**config.mk**
```make
export PLATFORM = ihp-sg13g2
export DESIGN_NAME = trap_ctrl_flat
export DESIGN_NICKNAME = d
export VERILOG_FILES = /design/src/rtl/trap_ctrl_if.sv /design/src/rtl/trap_ctrl.sv /design/src/flat_wrapper.sv
export SDC_FILE = /design/constraint.sdc
export NUM_CORES = 1
export LEC_CHECK = 0
export BUFFER_PORTS_ARGS = -buffer_cell sg13g2_buf_1
export CAP_MARGIN = 25
export CORE_AREA = 20 20 237 240
export DETAILED_ROUTE_END_ITERATION = 7
export DIE_AREA = 0 0 257 260
export PLACE_DENSITY = 0.87
export SLEW_MARGIN = 0
export SYNTH_ARGS = -nofsm -noshare
export SYNTH_HDL_FRONTEND = slang
export SYNTH_SLANG_ARGS = --single-unit
export TNS_END_PERCENT = 50
```
**constraint.sdc**
```tcl
create_clock -name clk -period 3.2 [get_ports clk]
set_clock_uncertainty 0.05 [all_clocks]
set_input_delay 0.64 -clock clk [delete_from_list [all_inputs] [get_ports clk]]
set_output_delay 0.64 -clock clk [all_outputs]
set_load 0.02 [all_outputs]
```
**src/rtl/trap_ctrl_if.sv**
```systemverilog
// -----------------------------------------------------------------------------
// trap_ctrl_if
// Groups every non-clock/reset signal of trap_ctrl.
//   Commit side : inst_valid, inst_pc, inst_raw, excp_illegal/ebreak/ecall, mret,
//                 flush, stall
//   Interrupts  : irq_ext, irq_soft, irq_timer (level requests)
//   CSR read    : mstatus_rd_data, mie_rd_data, mtvec_rd_data, mepc_rd_data
//   CSR write   : excp_enter, mstatus_wr_ena, mstatus/mepc/mcause/mtval_wr_data
//   Fetch       : redirect_valid, redirect_pc, redirect_ready
// slave  modport : the trap controller's view.
// master modport : the surrounding pipeline / csrfile / fetch view.
// -----------------------------------------------------------------------------
interface trap_ctrl_if #(
  parameter int XLEN = 64
);
  logic            inst_valid;
  logic [XLEN-1:0] inst_pc;
  logic [31:0]     inst_raw;
  logic            excp_illegal;
  logic            excp_ebreak;
  logic            excp_ecall;
  logic            mret;
  logic            irq_ext;
  logic            irq_soft;
  logic            irq_timer;
  logic [XLEN-1:0] mstatus_rd_data;
  logic [XLEN-1:0] mie_rd_data;
  logic [XLEN-1:0] mtvec_rd_data;
  logic [XLEN-1:0] mepc_rd_data;
  logic            excp_enter;
  logic            mstatus_wr_ena;
  logic [XLEN-1:0] mstatus_wr_data;
  logic [XLEN-1:0] mepc_wr_data;
  logic [XLEN-1:0] mcause_wr_data;
  logic [XLEN-1:0] mtval_wr_data;
  logic            flush;
  logic            stall;
  logic            redirect_valid;
  logic [XLEN-1:0] redirect_pc;
  logic            redirect_ready;

  modport slave (
    input  inst_valid, inst_pc, inst_raw,
    input  excp_illegal, excp_ebreak, excp_ecall, mret,
    input  irq_ext, irq_soft, irq_timer,
    input  mstatus_rd_data, mie_rd_data, mtvec_rd_data, mepc_rd_data,
    output excp_enter, mstatus_wr_ena,
    output mstatus_wr_data, mepc_wr_data, mcause_wr_data, mtval_wr_data,
    output flush, stall,
    output redirect_valid, redirect_pc,
    input  redirect_ready
  );

  modport master (
    output inst_valid, inst_pc, inst_raw,
    output excp_illegal, excp_ebreak, excp_ecall, mret,
    output irq_ext, irq_soft, irq_timer,
    output mstatus_rd_data, mie_rd_data, mtvec_rd_data, mepc_rd_data,
    input  excp_enter, mstatus_wr_ena,
    input  mstatus_wr_data, mepc_wr_data, mcause_wr_data, mtval_wr_data,
    input  flush, stall,
    input  redirect_valid, redirect_pc,
    output redirect_ready
  );
endinterface

```
**src/rtl/trap_ctrl.sv**
```systemverilog
// -----------------------------------------------------------------------------
// trap_ctrl
// Machine-mode trap controller in front of csrfile. At commit it picks between
// enabled interrupts, synchronous exceptions and mret, kills the committing
// instruction, strobes the CSR side effects for one cycle and then holds a PC
// redirect to fetch until it is accepted. The pipeline is stalled throughout.
//
// Ports:
//   clk    - clock
//   rst    - synchronous, active-high reset
//   bus_io - trap_ctrl_if.slave (commit, interrupt, CSR and redirect signals)
// -----------------------------------------------------------------------------
module trap_ctrl #(
  parameter int XLEN = 64
) (
  input  logic       clk,
  input  logic       rst,
  trap_ctrl_if.slave bus_io
);

  typedef enum logic [1:0] {
    ST_IDLE = 2'd0,
    ST_TRAP = 2'd1,
    ST_MRET = 2'd2,
    ST_JUMP = 2'd3
  } state_e;

  localparam logic [3:0] CAUSE_EXT   = 4'd11;
  localparam logic [3:0] CAUSE_SOFT  = 4'd3;
  localparam logic [3:0] CAUSE_TIMER = 4'd7;
  localparam logic [3:0] CAUSE_ILL   = 4'd2;
  localparam logic [3:0] CAUSE_BRK   = 4'd3;
  localparam logic [3:0] CAUSE_ECALL = 4'd11;

  // MPIE <- MIE, MIE <- 0, MPP <- M; everything else untouched.
  function automatic logic [XLEN-1:0] mstatus_on_trap(input logic [XLEN-1:0] ms);
    logic [XLEN-1:0] r;
    r        = ms;
    r[7]     = ms[3];
    r[3]     = 1'b0;
    r[12:11] = 2'b11;
    return r;
  endfunction

  // MIE <- MPIE, MPIE <- 1, MPP <- M; everything else untouched.
  function automatic logic [XLEN-1:0] mstatus_on_mret(input logic [XLEN-1:0] ms);
    logic [XLEN-1:0] r;
    r        = ms;
    r[3]     = ms[7];
    r[7]     = 1'b1;
    r[12:11] = 2'b11;
    return r;
  endfunction

  state_e          state_q, state_d;
  logic [2:0]      irq_q;
  logic [2:0]      irq_en_s;
  logic            irq_pend_s;
  logic            take_s;
  logic            is_int_s;
  logic            do_mret_s;
  logic [3:0]      cause_s;
  logic [XLEN-1:0] mtval_s;
  logic [XLEN-1:0] tvec_base_s;
  logic [XLEN-1:0] trap_target_s;

  logic [XLEN-1:0] mstatus_wr_q, mstatus_wr_d;
  logic [XLEN-1:0] mepc_wr_q,    mepc_wr_d;
  logic [XLEN-1:0] mcause_wr_q,  mcause_wr_d;
  logic [XLEN-1:0] mtval_wr_q,   mtval_wr_d;
  logic [XLEN-1:0] redirect_pc_q, redirect_pc_d;

  logic            excp_enter_s;
  logic            mstatus_wr_ena_s;
  logic            redirect_valid_s;
  logic            stall_s;

  // Only MEIE/MSIE/MTIE of mie are consulted.
  logic            unused_mie_s;
  assign unused_mie_s = ^bus_io.mie_rd_data;

  // Interrupt pin sampler; keeps sampling in every state.
  always_ff @(posedge clk) begin
    if (rst) begin
      irq_q <= 3'b000;
    end else begin
      irq_q <= {bus_io.irq_ext, bus_io.irq_soft, bus_io.irq_timer};
    end
  end

  // Take decision: interrupts beat exceptions, exceptions beat mret; IDLE only.
  always_comb begin
    irq_en_s   = irq_q & {bus_io.mie_rd_data[11], bus_io.mie_rd_data[3], bus_io.mie_rd_data[7]};
    irq_pend_s = bus_io.mstatus_rd_data[3] & (irq_en_s != 3'b000);
    take_s     = 1'b0;
    is_int_s   = 1'b0;
    do_mret_s  = 1'b0;
    cause_s    = 4'd0;
    mtval_s    = {XLEN{1'b0}};
    if ((state_q == ST_IDLE) && bus_io.inst_valid) begin
      if (irq_pend_s) begin
        take_s   = 1'b1;
        is_int_s = 1'b1;
        if (irq_en_s[2]) begin
          cause_s = CAUSE_EXT;
        end else if (irq_en_s[1]) begin
          cause_s = CAUSE_SOFT;
        end else begin
          cause_s = CAUSE_TIMER;
        end
      end else if (bus_io.excp_illegal) begin
        take_s  = 1'b1;
        cause_s = CAUSE_ILL;
        mtval_s = {{(XLEN-32){1'b0}}, bus_io.inst_raw};
      end else if (bus_io.excp_ebreak) begin
        take_s  = 1'b1;
        cause_s = CAUSE_BRK;
        mtval_s = bus_io.inst_pc;
      end else if (bus_io.excp_ecall) begin
        take_s  = 1'b1;
        cause_s = CAUSE_ECALL;
      end else if (bus_io.mret) begin
        do_mret_s = 1'b1;
      end else begin
        take_s = 1'b0;
      end
    end else begin
      take_s = 1'b0;
    end
  end

  // Trap vector: vectored mode offsets interrupts only, by 4*cause.
  always_comb begin
    tvec_base_s = {bus_io.mtvec_rd_data[XLEN-1:2], 2'b00};
    if (is_int_s && (bus_io.mtvec_rd_data[1:0] == 2'b01)) begin
      trap_target_s = tvec_base_s + {{(XLEN-6){1'b0}}, cause_s, 2'b00};
    end else begin
      trap_target_s = tvec_base_s;
    end
  end

  // Snapshot of write data and target at the take cycle; held otherwise.
  always_comb begin
    mstatus_wr_d  = mstatus_wr_q;
    mepc_wr_d     = mepc_wr_q;
    mcause_wr_d   = mcause_wr_q;
    mtval_wr_d    = mtval_wr_q;
    redirect_pc_d = redirect_pc_q;
    if (take_s) begin
      mstatus_wr_d  = mstatus_on_trap(bus_io.mstatus_rd_data);
      mepc_wr_d     = bus_io.inst_pc;
      mcause_wr_d   = {is_int_s, {(XLEN-5){1'b0}}, cause_s};
      mtval_wr_d    = mtval_s;
      redirect_pc_d = trap_target_s;
    end else if (do_mret_s) begin
      mstatus_wr_d  = mstatus_on_mret(bus_io.mstatus_rd_data);
      redirect_pc_d = bus_io.mepc_rd_data;
    end else begin
      redirect_pc_d = redirect_pc_q;
    end
  end

  // Snapshot registers.
  always_ff @(posedge clk) begin
    if (rst) begin
      mstatus_wr_q  <= {XLEN{1'b0}};
      mepc_wr_q     <= {XLEN{1'b0}};
      mcause_wr_q   <= {XLEN{1'b0}};
      mtval_wr_q    <= {XLEN{1'b0}};
      redirect_pc_q <= {XLEN{1'b0}};
    end else begin
      mstatus_wr_q  <= mstatus_wr_d;
      mepc_wr_q     <= mepc_wr_d;
      mcause_wr_q   <= mcause_wr_d;
      mtval_wr_q    <= mtval_wr_d;
      redirect_pc_q <= redirect_pc_d;
    end
  end

  // FSM state register.
  always_ff @(posedge clk) begin
    if (rst) begin
      state_q <= ST_IDLE;
    end else begin
      state_q <= state_d;
    end
  end

  // FSM next-state logic.
  always_comb begin
    state_d = state_q;
    case (state_q)
      ST_IDLE: begin
        if (take_s) begin
          state_d = ST_TRAP;
        end else if (do_mret_s) begin
          state_d = ST_MRET;
        end else begin
          state_d = ST_IDLE;
        end
      end
      ST_TRAP: state_d = ST_JUMP;
      ST_MRET: state_d = ST_JUMP;
      ST_JUMP: begin
        if (bus_io.redirect_ready) begin
          state_d = ST_IDLE;
        end else begin
          state_d = ST_JUMP;
        end
      end
      default: state_d = ST_IDLE;
    endcase
  end

  // FSM outputs, decoded from the state register only.
  always_comb begin
    excp_enter_s     = 1'b0;
    mstatus_wr_ena_s = 1'b0;
    redirect_valid_s = 1'b0;
    stall_s          = 1'b1;
    case (state_q)
      ST_IDLE: stall_s = 1'b0;
      ST_TRAP: begin
        excp_enter_s     = 1'b1;
        mstatus_wr_ena_s = 1'b1;
      end
      ST_MRET: mstatus_wr_ena_s = 1'b1;
      ST_JUMP: redirect_valid_s = 1'b1;
      default: stall_s = 1'b0;
    endcase
  end

  assign bus_io.excp_enter      = excp_enter_s;
  assign bus_io.mstatus_wr_ena  = mstatus_wr_ena_s;
  assign bus_io.mstatus_wr_data = mstatus_wr_q;
  assign bus_io.mepc_wr_data    = mepc_wr_q;
  assign bus_io.mcause_wr_data  = mcause_wr_q;
  assign bus_io.mtval_wr_data   = mtval_wr_q;
  assign bus_io.redirect_valid  = redirect_valid_s;
  assign bus_io.redirect_pc     = redirect_pc_q;
  assign bus_io.stall           = stall_s;
  // Combinational kill so the committing instruction never retires.
  assign bus_io.flush           = take_s | do_mret_s;

endmodule

```
**src/flat_wrapper.sv**
```systemverilog
// flat-port wrapper written by rule: the top's interface ports become plain ports
module trap_ctrl_flat 
#(
  parameter int XLEN = 64
)
  (clk, rst, bus_io_inst_valid, bus_io_inst_pc, bus_io_inst_raw, bus_io_excp_illegal, bus_io_excp_ebreak, bus_io_excp_ecall, bus_io_mret, bus_io_irq_ext, bus_io_irq_soft, bus_io_irq_timer, bus_io_mstatus_rd_data, bus_io_mie_rd_data, bus_io_mtvec_rd_data, bus_io_mepc_rd_data, bus_io_excp_enter, bus_io_mstatus_wr_ena, bus_io_mstatus_wr_data, bus_io_mepc_wr_data, bus_io_mcause_wr_data, bus_io_mtval_wr_data, bus_io_flush, bus_io_stall, bus_io_redirect_valid, bus_io_redirect_pc, bus_io_redirect_ready);
  trap_ctrl_if #(.XLEN(XLEN)) bus_io_i ();
  input  logic clk;
  input  logic rst;
  input wire logic [$bits(bus_io_i.inst_valid)-1:0] bus_io_inst_valid;
  input wire logic [$bits(bus_io_i.inst_pc)-1:0] bus_io_inst_pc;
  input wire logic [$bits(bus_io_i.inst_raw)-1:0] bus_io_inst_raw;
  input wire logic [$bits(bus_io_i.excp_illegal)-1:0] bus_io_excp_illegal;
  input wire logic [$bits(bus_io_i.excp_ebreak)-1:0] bus_io_excp_ebreak;
  input wire logic [$bits(bus_io_i.excp_ecall)-1:0] bus_io_excp_ecall;
  input wire logic [$bits(bus_io_i.mret)-1:0] bus_io_mret;
  input wire logic [$bits(bus_io_i.irq_ext)-1:0] bus_io_irq_ext;
  input wire logic [$bits(bus_io_i.irq_soft)-1:0] bus_io_irq_soft;
  input wire logic [$bits(bus_io_i.irq_timer)-1:0] bus_io_irq_timer;
  input wire logic [$bits(bus_io_i.mstatus_rd_data)-1:0] bus_io_mstatus_rd_data;
  input wire logic [$bits(bus_io_i.mie_rd_data)-1:0] bus_io_mie_rd_data;
  input wire logic [$bits(bus_io_i.mtvec_rd_data)-1:0] bus_io_mtvec_rd_data;
  input wire logic [$bits(bus_io_i.mepc_rd_data)-1:0] bus_io_mepc_rd_data;
  output wire logic [$bits(bus_io_i.excp_enter)-1:0] bus_io_excp_enter;
  output wire logic [$bits(bus_io_i.mstatus_wr_ena)-1:0] bus_io_mstatus_wr_ena;
  output wire logic [$bits(bus_io_i.mstatus_wr_data)-1:0] bus_io_mstatus_wr_data;
  output wire logic [$bits(bus_io_i.mepc_wr_data)-1:0] bus_io_mepc_wr_data;
  output wire logic [$bits(bus_io_i.mcause_wr_data)-1:0] bus_io_mcause_wr_data;
  output wire logic [$bits(bus_io_i.mtval_wr_data)-1:0] bus_io_mtval_wr_data;
  output wire logic [$bits(bus_io_i.flush)-1:0] bus_io_flush;
  output wire logic [$bits(bus_io_i.stall)-1:0] bus_io_stall;
  output wire logic [$bits(bus_io_i.redirect_valid)-1:0] bus_io_redirect_valid;
  output wire logic [$bits(bus_io_i.redirect_pc)-1:0] bus_io_redirect_pc;
  input wire logic [$bits(bus_io_i.redirect_ready)-1:0] bus_io_redirect_ready;
  assign bus_io_i.inst_valid = bus_io_inst_valid;
  assign bus_io_i.inst_pc = bus_io_inst_pc;
  assign bus_io_i.inst_raw = bus_io_inst_raw;
  assign bus_io_i.excp_illegal = bus_io_excp_illegal;
  assign bus_io_i.excp_ebreak = bus_io_excp_ebreak;
  assign bus_io_i.excp_ecall = bus_io_excp_ecall;
  assign bus_io_i.mret = bus_io_mret;
  assign bus_io_i.irq_ext = bus_io_irq_ext;
  assign bus_io_i.irq_soft = bus_io_irq_soft;
  assign bus_io_i.irq_timer = bus_io_irq_timer;
  assign bus_io_i.mstatus_rd_data = bus_io_mstatus_rd_data;
  assign bus_io_i.mie_rd_data = bus_io_mie_rd_data;
  assign bus_io_i.mtvec_rd_data = bus_io_mtvec_rd_data;
  assign bus_io_i.mepc_rd_data = bus_io_mepc_rd_data;
  assign bus_io_excp_enter = bus_io_i.excp_enter;
  assign bus_io_mstatus_wr_ena = bus_io_i.mstatus_wr_ena;
  assign bus_io_mstatus_wr_data = bus_io_i.mstatus_wr_data;
  assign bus_io_mepc_wr_data = bus_io_i.mepc_wr_data;
  assign bus_io_mcause_wr_data = bus_io_i.mcause_wr_data;
  assign bus_io_mtval_wr_data = bus_io_i.mtval_wr_data;
  assign bus_io_flush = bus_io_i.flush;
  assign bus_io_stall = bus_io_i.stall;
  assign bus_io_redirect_valid = bus_io_i.redirect_valid;
  assign bus_io_redirect_pc = bus_io_i.redirect_pc;
  assign bus_io_i.redirect_ready = bus_io_redirect_ready;
  trap_ctrl #(.XLEN(XLEN)) u_core (.clk(clk), .rst(rst), .bus_io(bus_io_i));
endmodule
```
# Word-level counts from Yosys, hierarchy flattened
# Index checks and enable logic that the tools add are counted.
# Widths: inputs -> output; s select.
[totals] ff_bits=266 in_bits=363 out_inout_bits=325 wordCells=60
[op_classes] n_addsub=1 n_eq_ne=4 n_mux=37 n_bitwise=3 n_reduce_logical=7
[ops] operator="$mux 64" count=9
[ops] operator="$add 64x6->64" count=1
[ops] operator="$mux 4" count=6
[ops] operator="$mux 1" count=17
[ops] operator="$mux 2" count=3
[ops] operator="$pmux 2 s3" count=1
[ops] operator="$eq 2x1->1 const B" count=2
[ops] operator="$eq 2x2->1 const B" count=2
[ops] operator="$reduce_or 2->1" count=2
[ops] operator="$and 3x3->3" count=1
[ops] operator="$mux 3" count=1
[ops] operator="$reduce_bool 3->1" count=1
[ops] operator="$logic_and 1x1->1" count=2
[ops] operator="$logic_not 2->1" count=1
[ops] operator="$reduce_bool 2->1" count=1
[ops] operator="$and 1x1->1" count=1
[ops] operator="$or 1x1->1" count=1

# Longest topological paths before layout
# Gate-level depths: netlist (run 1).
[depth] ltp_word=9 ltp_mapped=12 depth_no_buf=8

# Worst setup path after synthesis (run 1)
# OpenSTA, ideal clock, no wires.
[synth_timing] kind="in2out" from="in bus_io_mie_rd_data[3]" to="out bus_io_flush" t_arrival_ns=1.584 required_time_ns=2.510 slack_ns=0.926 cell_stages=10 n_path_buf=5 cell_sequence="a22oi_1 buf_2 a21o_1 buf_4 a21oi_1 nor2_1 buf_2 buf_4 inv_4 buf_4"
[synth_between] elab_chain_len=6 elab_cells_between_ends=8 cone_classes="mux: 4; bitwise: 3; reduce/logical: 1"
[synth_lines] element="start, declared" line_no="flat_wrapper.sv:21" source="input wire logic [$bits(bus_io_i.mie_rd_data)-1:0] bus_io_mie_rd_data;"
[synth_lines] element="$and 3x3->3 *" line_no="trap_ctrl.sv:93" source="irq_en_s = irq_q & {bus_io.mie_rd_data[11], bus_io.mie_rd_data[3], bus_io.mie_rd_data[7]};"
[synth_lines] element="$reduce_bool 3->1 *" line_no="trap_ctrl.sv:94" source="irq_pend_s = bus_io.mstatus_rd_data[3] & (irq_en_s != 3'b000);"
[synth_lines] element="$and 1x1->1 *" line_no="trap_ctrl.sv:94"
[synth_lines] element="$mux 1" line_no="trap_ctrl.sv:101" source="if (irq_pend_s) begin"
[synth_lines] element="$mux 1" line_no="trap_ctrl.sv:100" source="if ((state_q == ST_IDLE) && bus_io.inst_valid) begin"
[synth_lines] element="$or 1x1->1 *" line_no="trap_ctrl.sv:243" source="assign bus_io.flush = take_s | do_mret_s;"
[synth_lines] element="end, declared" line_no="flat_wrapper.sv:30" source="output wire logic [$bits(bus_io_i.flush)-1:0] bus_io_flush;"
# Every way passes the cells marked *; elsewhere a longest branch is shown, timed or not.

# Final worst setup path (run 1)
# Same ends and word-level chain as after synthesis.

==> results.sh, run 1 <==
export IMPL_synth_top_area_cell="dfrbpq_1"
export IMPL_grt_max_degree=9
export IMPL_drc=0
export IMPL_cap_violations=0
export IMPL_synth_top_cell_area_share=0.5297
export IMPL_power_leakage_uw=1.063
export IMPL_num_tap_cells=0
export IMPL_grt_pass1_wl_mm=109.3
export IMPL_cts_setup_buffers=0
export IMPL_startpoint="bus_io_mie_rd_data[3]"
export IMPL_cts_resized_gates=0
export IMPL_path_clk_slew_ns=0.02
export IMPL_r2r_start="u_core.irq_q[2]$_SDFF_PP0_"
export IMPL_vias_per_cell=5.826
export IMPL_firstDrtPassIters=5
export IMPL_antennaDiodeCount=0
export IMPL_start_util=0.5255
export IMPL_place_congestion=0.6581
export IMPL_synth_ff_type="dfrbpq_1"
export IMPL_wl_per_cell_um=31.17
export IMPL_p_int_uw=7185
export IMPL_seq_power_share=0.539
export IMPL_clk_latency_ns=0.30
export IMPL_period_needed_ns=2.689
export IMPL_dieArea_mm2=0.06682
export IMPL_syn_area_mm2=0.02451
export IMPL_ys_ff_latch=265
export IMPL_nets=2780
export IMPL_hpwl_mm=63.27
export IMPL_min_from="u_core.bus_io.mtval_wr_data[24]$_SDFFE_PP0P_"
export IMPL_rsz0062_at_grt="false"
export IMPL_rows=57
export IMPL_worstMarginPinSlew_ns=0.5612
export IMPL_fin_area_mm2=0.03269
export IMPL_peakVddDrop_uv=7584
export IMPL_synth_area_leaders="dfrbpq_1, nand2_1, a21oi_1"
export IMPL_finalSetupTns_ns=0
export IMPL_grt_pass1_vias=14090
export IMPL_drt_iter0_drc=1126
export IMPL_drt_wl_total_mm=75.54
export IMPL_postSynthCellCount=1506
export IMPL_drv_fanout=0
export IMPL_p_comb_frac=0.120
export IMPL_critical_path_startpoint_type="input port"
export IMPL_rrSetupSlack_ns=0.87
export IMPL_syn_area_per_cell_um2=16.28
export IMPL_pwr_share_clk=0.341
export IMPL_p_switching_uw=1891
export IMPL_status="completed"
export IMPL_port_buffers=565
export IMPL_yosys_warnings=1
export IMPL_fmax_ghz=0.3719
export IMPL_switching_share=0.2083
export IMPL_required_ns=2.51
export IMPL_hp_class="reg -> reg"
export IMPL_grt_util_all_layers=0.1427
export IMPL_clk_path_buf_depth=3
export IMPL_clkSinkCount=265
export IMPL_synth_cell_types=37
export IMPL_setup_violations=0
export IMPL_antenna_found_initial=0
export IMPL_critPathKind="in -> out"
export IMPL_fin_util=0.7009
export IMPL_cp_arrival_ns=2.00
export IMPL_postRouteAntennaNets=0
export IMPL_core_area_mm2=0.04664
export IMPL_die_h_um=260
export IMPL_syn2layout_area_growth_pct=33.37
export IMPL_p_per_area_mw_per_mm2=277.7
export IMPL_synth_seq_area_share=0.5297
export IMPL_vias=14120
export IMPL_relSlewSlack=0.7762
export IMPL_ios=688
export IMPL_cts_buffers=43
export IMPL_finalHoldViolCount=0
export IMPL_die_x_um=257
export IMPL_overflow=0
export IMPL_cts_tree="built"
export IMPL_post_dp_cell_area_mm2=0.03061
export IMPL_crit_fanout=7
export IMPL_clockRootBuffer="buf_8"
export IMPL_crit_path_end_kind="output port"
export IMPL_drive_gt1_frac=0.03426
export IMPL_min_period_over_period=0.8403
export IMPL_hold_buffers=0
export IMPL_slew_viol_final=0
export IMPL_h_tree_depth=3
-- stage by stage --
stage | hold slack (ns) | total power [µW] | cells | setup slack (ns)
after floorplan | 0.2753 | 5541 | 1828 | 0.9263
after detailed placement | 0.2378 | 5977 | 2372 | 0.3800
after global placement | 0.2296 | 5937 | 2372 | 0.4371
after CTS | 0.2452 | 9044 | 2423 | 0.4968
after global routing | 0.2571 | 9294 | 2423 | 0.3983
final | 0.2441 | 9078 | 2423 | 0.5109
-- area by class of cell --
class / count / area, µm²
multi-input cells: 1022 / 9774
flip-flops and latches: 265 / 12980
tie cells: 324 / 2351
inverters: 25 / 141.5
repair buffers: 736 / 5365
clock buffers: 50 / 2072
fillers: 2124 / 13950
clock inverters: 1 / 5.443
-- worst max-delay path, cell delays in order --
cell	delay, ns
buf_1	0.06
a22oi_1	0.24
a21o_1	0.26
and4_1	0.32
nor2_1	0.16
buf_1	0.12
inv_4	0.06
buf_1	0.15
-- cell usage in the layout, fill, tap and decap left out, types with 6 or more instances in the layout --
cell type and instances:
a21o_1 7, a21oi_1 173, a221oi_1 7, a22oi_1 126, and2_1 10, and3_1 7, and4_1 13, buf_1 731
buf_16 41, buf_8 10, dfrbpq_1 265, inv_1 25, nand2_1 317, nand3_1 32, nand4_1 45, nor2_1 49
nor3_1 12, nor3_2 6, nor4_1 20, nor4_2 16, o21ai_1 49, or2_1 52, or4_1 16, tiehi 265
tielo 59, xnor2_1 38, xor2_1 8
-- cells in the mapped netlist, types with 2 or more instances --
library cell	count
nor3_2	6
buf_4	13
nand2b_1	2
xnor2_1	38
nor3_1	12
mux2_1	5
nor4_2	16
nand2_1	317
dfrbpq_1	265
a21oi_1	173
or2_1	52
a21o_1	7
or4_1	16
nor4_1	20
buf_2	26
nor2_1	49
nand3b_1	2
nor2b_1	4
buf_1	149
o21ai_1	49
and3_1	7
and2_1	10
buf_8	4
and4_1	13
inv_1	24
nand3_1	32
xor2_1	8
a21oi_2	2
nand4_1	45
a22oi_1	126
and3_2	2
a221oi_1	7
-- power groups by stage --
stage               registers, µW  logic [µW]  clock network (µW)
floorplan                    5040         504                   0
global placement             4910        1020                   0
detailed placement           4920        1050                   0
CTS                          4890        1060                3090
global route                 4900        1180                3210
finish                       4890        1090                3100
-- registers in the layout, summed over array words and instances (netlist names) --
signal / flops
u_core.bus_io.mepc_wr_data: 64
u_core.state_q: 2
u_core.bus_io.mcause_wr_data: 5
u_core.bus_io.mtval_wr_data: 64
u_core.irq_q: 3
u_core.bus_io.mstatus_wr_data: 63
u_core.bus_io.redirect_pc: 64
-- worst paths after layout --
path	end	cells past startpoint
setup / recovery	bus_io_flush	8
hold / removal	u_core.bus_io.mtval_wr_data[24]$_SDFFE_PP0P_	2
setup reg to reg	u_core.bus_io.redirect_pc[8]$_SDFFE_PP0P_	10
hold reg to reg	u_core.bus_io.mtval_wr_data[24]$_SDFFE_PP0P_	2
-- cell families after synthesis --
| logic type | Yosys count | synth area share |
|---|---|---|
| and+or+nand+nor | 607 | 0.2208 |
| other | 2 | 0.0005923 |
| DFF | 265 | 0.5297 |
| xor gates and xnor gates | 46 | 0.02724 |
| buffers and inverters | 217 | 0.07107 |
| AOI/OAI and AO/OA | 364 | 0.1469 |
| muxes | 5 | 0.003702 |
-- per-layer routing --
| layer | wire length [µm] | global-route usage | vias to the layer above |
|---|---|---|---|
| Metal1 | - | - | 6915 |
| Metal2 | 37600 | 0.3481 | 6628 |
| Metal3 | 34060 | 0.2263 | 571 |
| Metal4 | 3875 | 0.008713 | 2 |
| Metal5 | 7 | 0 | - |
Note: power is estimated with default switching activity, not from simulation.
==> run 2: changes to the inputs <==
CORE_AREA = 20 20 245 248   (was 20 20 237 240)
DIE_AREA = 0 0 265 268   (was 0 0 257 260)
PLACE_DENSITY = 0.81   (was 0.87)
clock period = 2.6 ns   (was 3.2 ns; I/O delays follow)
==> run 2 against run 1 <==
  * Via count down 1.8%
  * Largest power group unchanged
  * Wire length decreased by 2.6%
  * Critical path depth rose by 3
  * Combinational power grew 23%
  * Sequential cell count unchanged
  * Clock power increased by 23%
  * Clock-buffer cell count unchanged
  * Highest routed layer unchanged
  * Sequential power increased by 23%
  * Utilization down 4.4 points
  * Critical path type is now in -> reg
==> results.sh, run 2 (same netlist as run 1, synthesis figures left out) <==
export IMPL_cts_setup_buffers=0
export IMPL_p_comb_frac=0.120
export IMPL_switching_share=0.2061
export IMPL_vias_per_cell=5.672
export IMPL_nets=2800
export IMPL_period_needed_ns=2.168
export IMPL_slew_viol_final=0
export IMPL_die_x_um=265
export IMPL_rows=59
export IMPL_clk_latency_ns=0.31
export IMPL_port_buffers=565
export IMPL_status="completed"
export IMPL_vias=13860
export IMPL_cts_resized_gates=0
export IMPL_rsz0062_at_grt="false"
export IMPL_clk_path_buf_depth=3
export IMPL_drt_wl_total_mm=73.55
export IMPL_peakVddDrop_uv=8899
export IMPL_drv_fanout=0
export IMPL_place_congestion=0.6411
export IMPL_postRouteAntennaNets=0
export IMPL_post_place_ws_ns=0.1837
export IMPL_grt_max_degree=9
export IMPL_worst_slack_ns=0.4324
export IMPL_min_from="u_core.bus_io.mepc_wr_data[24]$_SDFFE_PP0P_"
export IMPL_start_util=0.4893
export IMPL_startpoint="bus_io_mie_rd_data[11]"
export IMPL_syn2layout_area_growth_pct=34.17
export IMPL_grt_pass1_wl_mm=106.2
export IMPL_hpwl_mm=62.41
export IMPL_dieArea_mm2=0.07102
export IMPL_p_switching_uw=2301
export IMPL_grt_util_all_layers=0.1305
export IMPL_drt_iter0_drc=995
export IMPL_cts_buffers=43
export IMPL_pwr_share_clk=0.341
export IMPL_crit_path_end_kind="flip-flop"
export IMPL_wl_per_cell_um=30.11
export IMPL_drc=0
export IMPL_fmax_ghz=0.4613
export IMPL_core_area_mm2=0.05010
export IMPL_relSlewSlack=0.8340
export IMPL_seq_power_share=0.539
export IMPL_cts_tree="built"
export IMPL_drive_gt1_frac=0.03766
export IMPL_setup_violations=0
export IMPL_antenna_found_initial=0
export IMPL_final_cell_mix="buf_1, nand2_1, dfrbpq_1, tiehi, a21oi_1"
export IMPL_clkSinkCount=265
export IMPL_grt_pass1_vias=13900
export IMPL_min_period_over_period=0.8337
export IMPL_power_leakage_uw=1.249
export IMPL_overflow=0
export IMPL_final_common_cell="buf_1"
export IMPL_critical_path_startpoint_type="input port"
export IMPL_p_per_area_mw_per_mm2=339.3
export IMPL_hp_class="reg -> reg"
export IMPL_h_tree_depth=3
export IMPL_die_h_um=268
export IMPL_worstMarginPinSlew_ns=0.4163
export IMPL_antennaDiodeCount=0
export IMPL_cp_arrival_ns=2.28
export IMPL_finalSetupTns_ns=0
export IMPL_r2r_start="u_core.irq_q[2]$_SDFF_PP0_"
export IMPL_finalHoldViolCount=0
export IMPL_p_int_uw=8858
export IMPL_clockRootBuffer="buf_8"
export IMPL_ios=688
export IMPL_cap_violations=0
export IMPL_firstDrtPassIters=5
export IMPL_critPathKind="in -> reg"
export IMPL_num_tap_cells=0
export IMPL_path_clk_slew_ns=0.02
export IMPL_hold_buffers=0
export IMPL_required_ns=2.72
export IMPL_crit_fanout=8
## run 2: changes by cell type in the layout (fill, tap and decap cells not counted), sizes merged
cell / before / now
buf: 786 / 806
## run 2: metrics by stage
stage,hold slack [ns],util,total power (µW),std cells,area (µm²)
global route,0.2551,0.6565,11470,2443,32890
CTS,0.2462,0.6565,11160,2443,32890
global placement,0.2300,0.6150,7330,2392,30810
floorplan,0.2753,-,6820,1828,26850
detailed placement,0.2393,0.6150,7370,2392,30810
finish,0.2423,0.6565,11160,2443,32890
## run 2: path summary, 6_finish.rpt
| kind | to | slack [ns] | cells after the start |
|---|---|---|---|
| setup / recovery | u_core.bus_io.redirect_pc[60]$_SDFFE_PP0P_ | 0.43 | 11 |
| hold / removal | u_core.bus_io.mepc_wr_data[24]$_SDFFE_PP0P_ | 0.24 | 2 |
| setup reg to reg | u_core.bus_io.redirect_pc[60]$_SDFFE_PP0P_ | 0.53 | 10 |
| hold reg to reg | u_core.bus_io.mepc_wr_data[24]$_SDFFE_PP0P_ | 0.24 | 2 |
## run 2: layout make-up
cell class,instances,area [µm²]
clock inverter,1,5.443
fill,2501,17210
tie,324,2351
inverter,25,141.5
multi-input combinational,1022,9774
clock buffer,50,2072
timing repair buffer,756,5561
sequential,265,12980
## run 2: critical path, stage by stage
cell     delay [ns]
buf_1          0.06
a22oi_1        0.09
buf_1          0.13
a21oi_2        0.19
o21ai_1        0.16
nor3_2         0.31
buf_1          0.25
buf_1          0.27
nor4_2         0.11
xnor2_1        0.12
o21ai_1        0.09
## run 2: metal layers
| layer | wire length (µm) | vias to the layer above | global-route usage |
|---|---|---|---|
| Metal1 | - | 6975 | - |
| Metal2 | 36510 | 6394 | 0.3173 |
| Metal4 | 3335 | 12 | 0.002764 |
| Metal3 | 33520 | 475 | 0.2114 |
| Metal5 | 189 | - | 0.0005867 |
## run 2: power by group through the flow
stage	logic, µW	clock network [µW]	registers (µW)
after CTS	1320	3820	6020
final	1340	3800	6020
after global routing	1470	3970	6040
after detailed placement	1310	0	6060
after floorplan	621	0	6200
after global placement	1280	0	6050
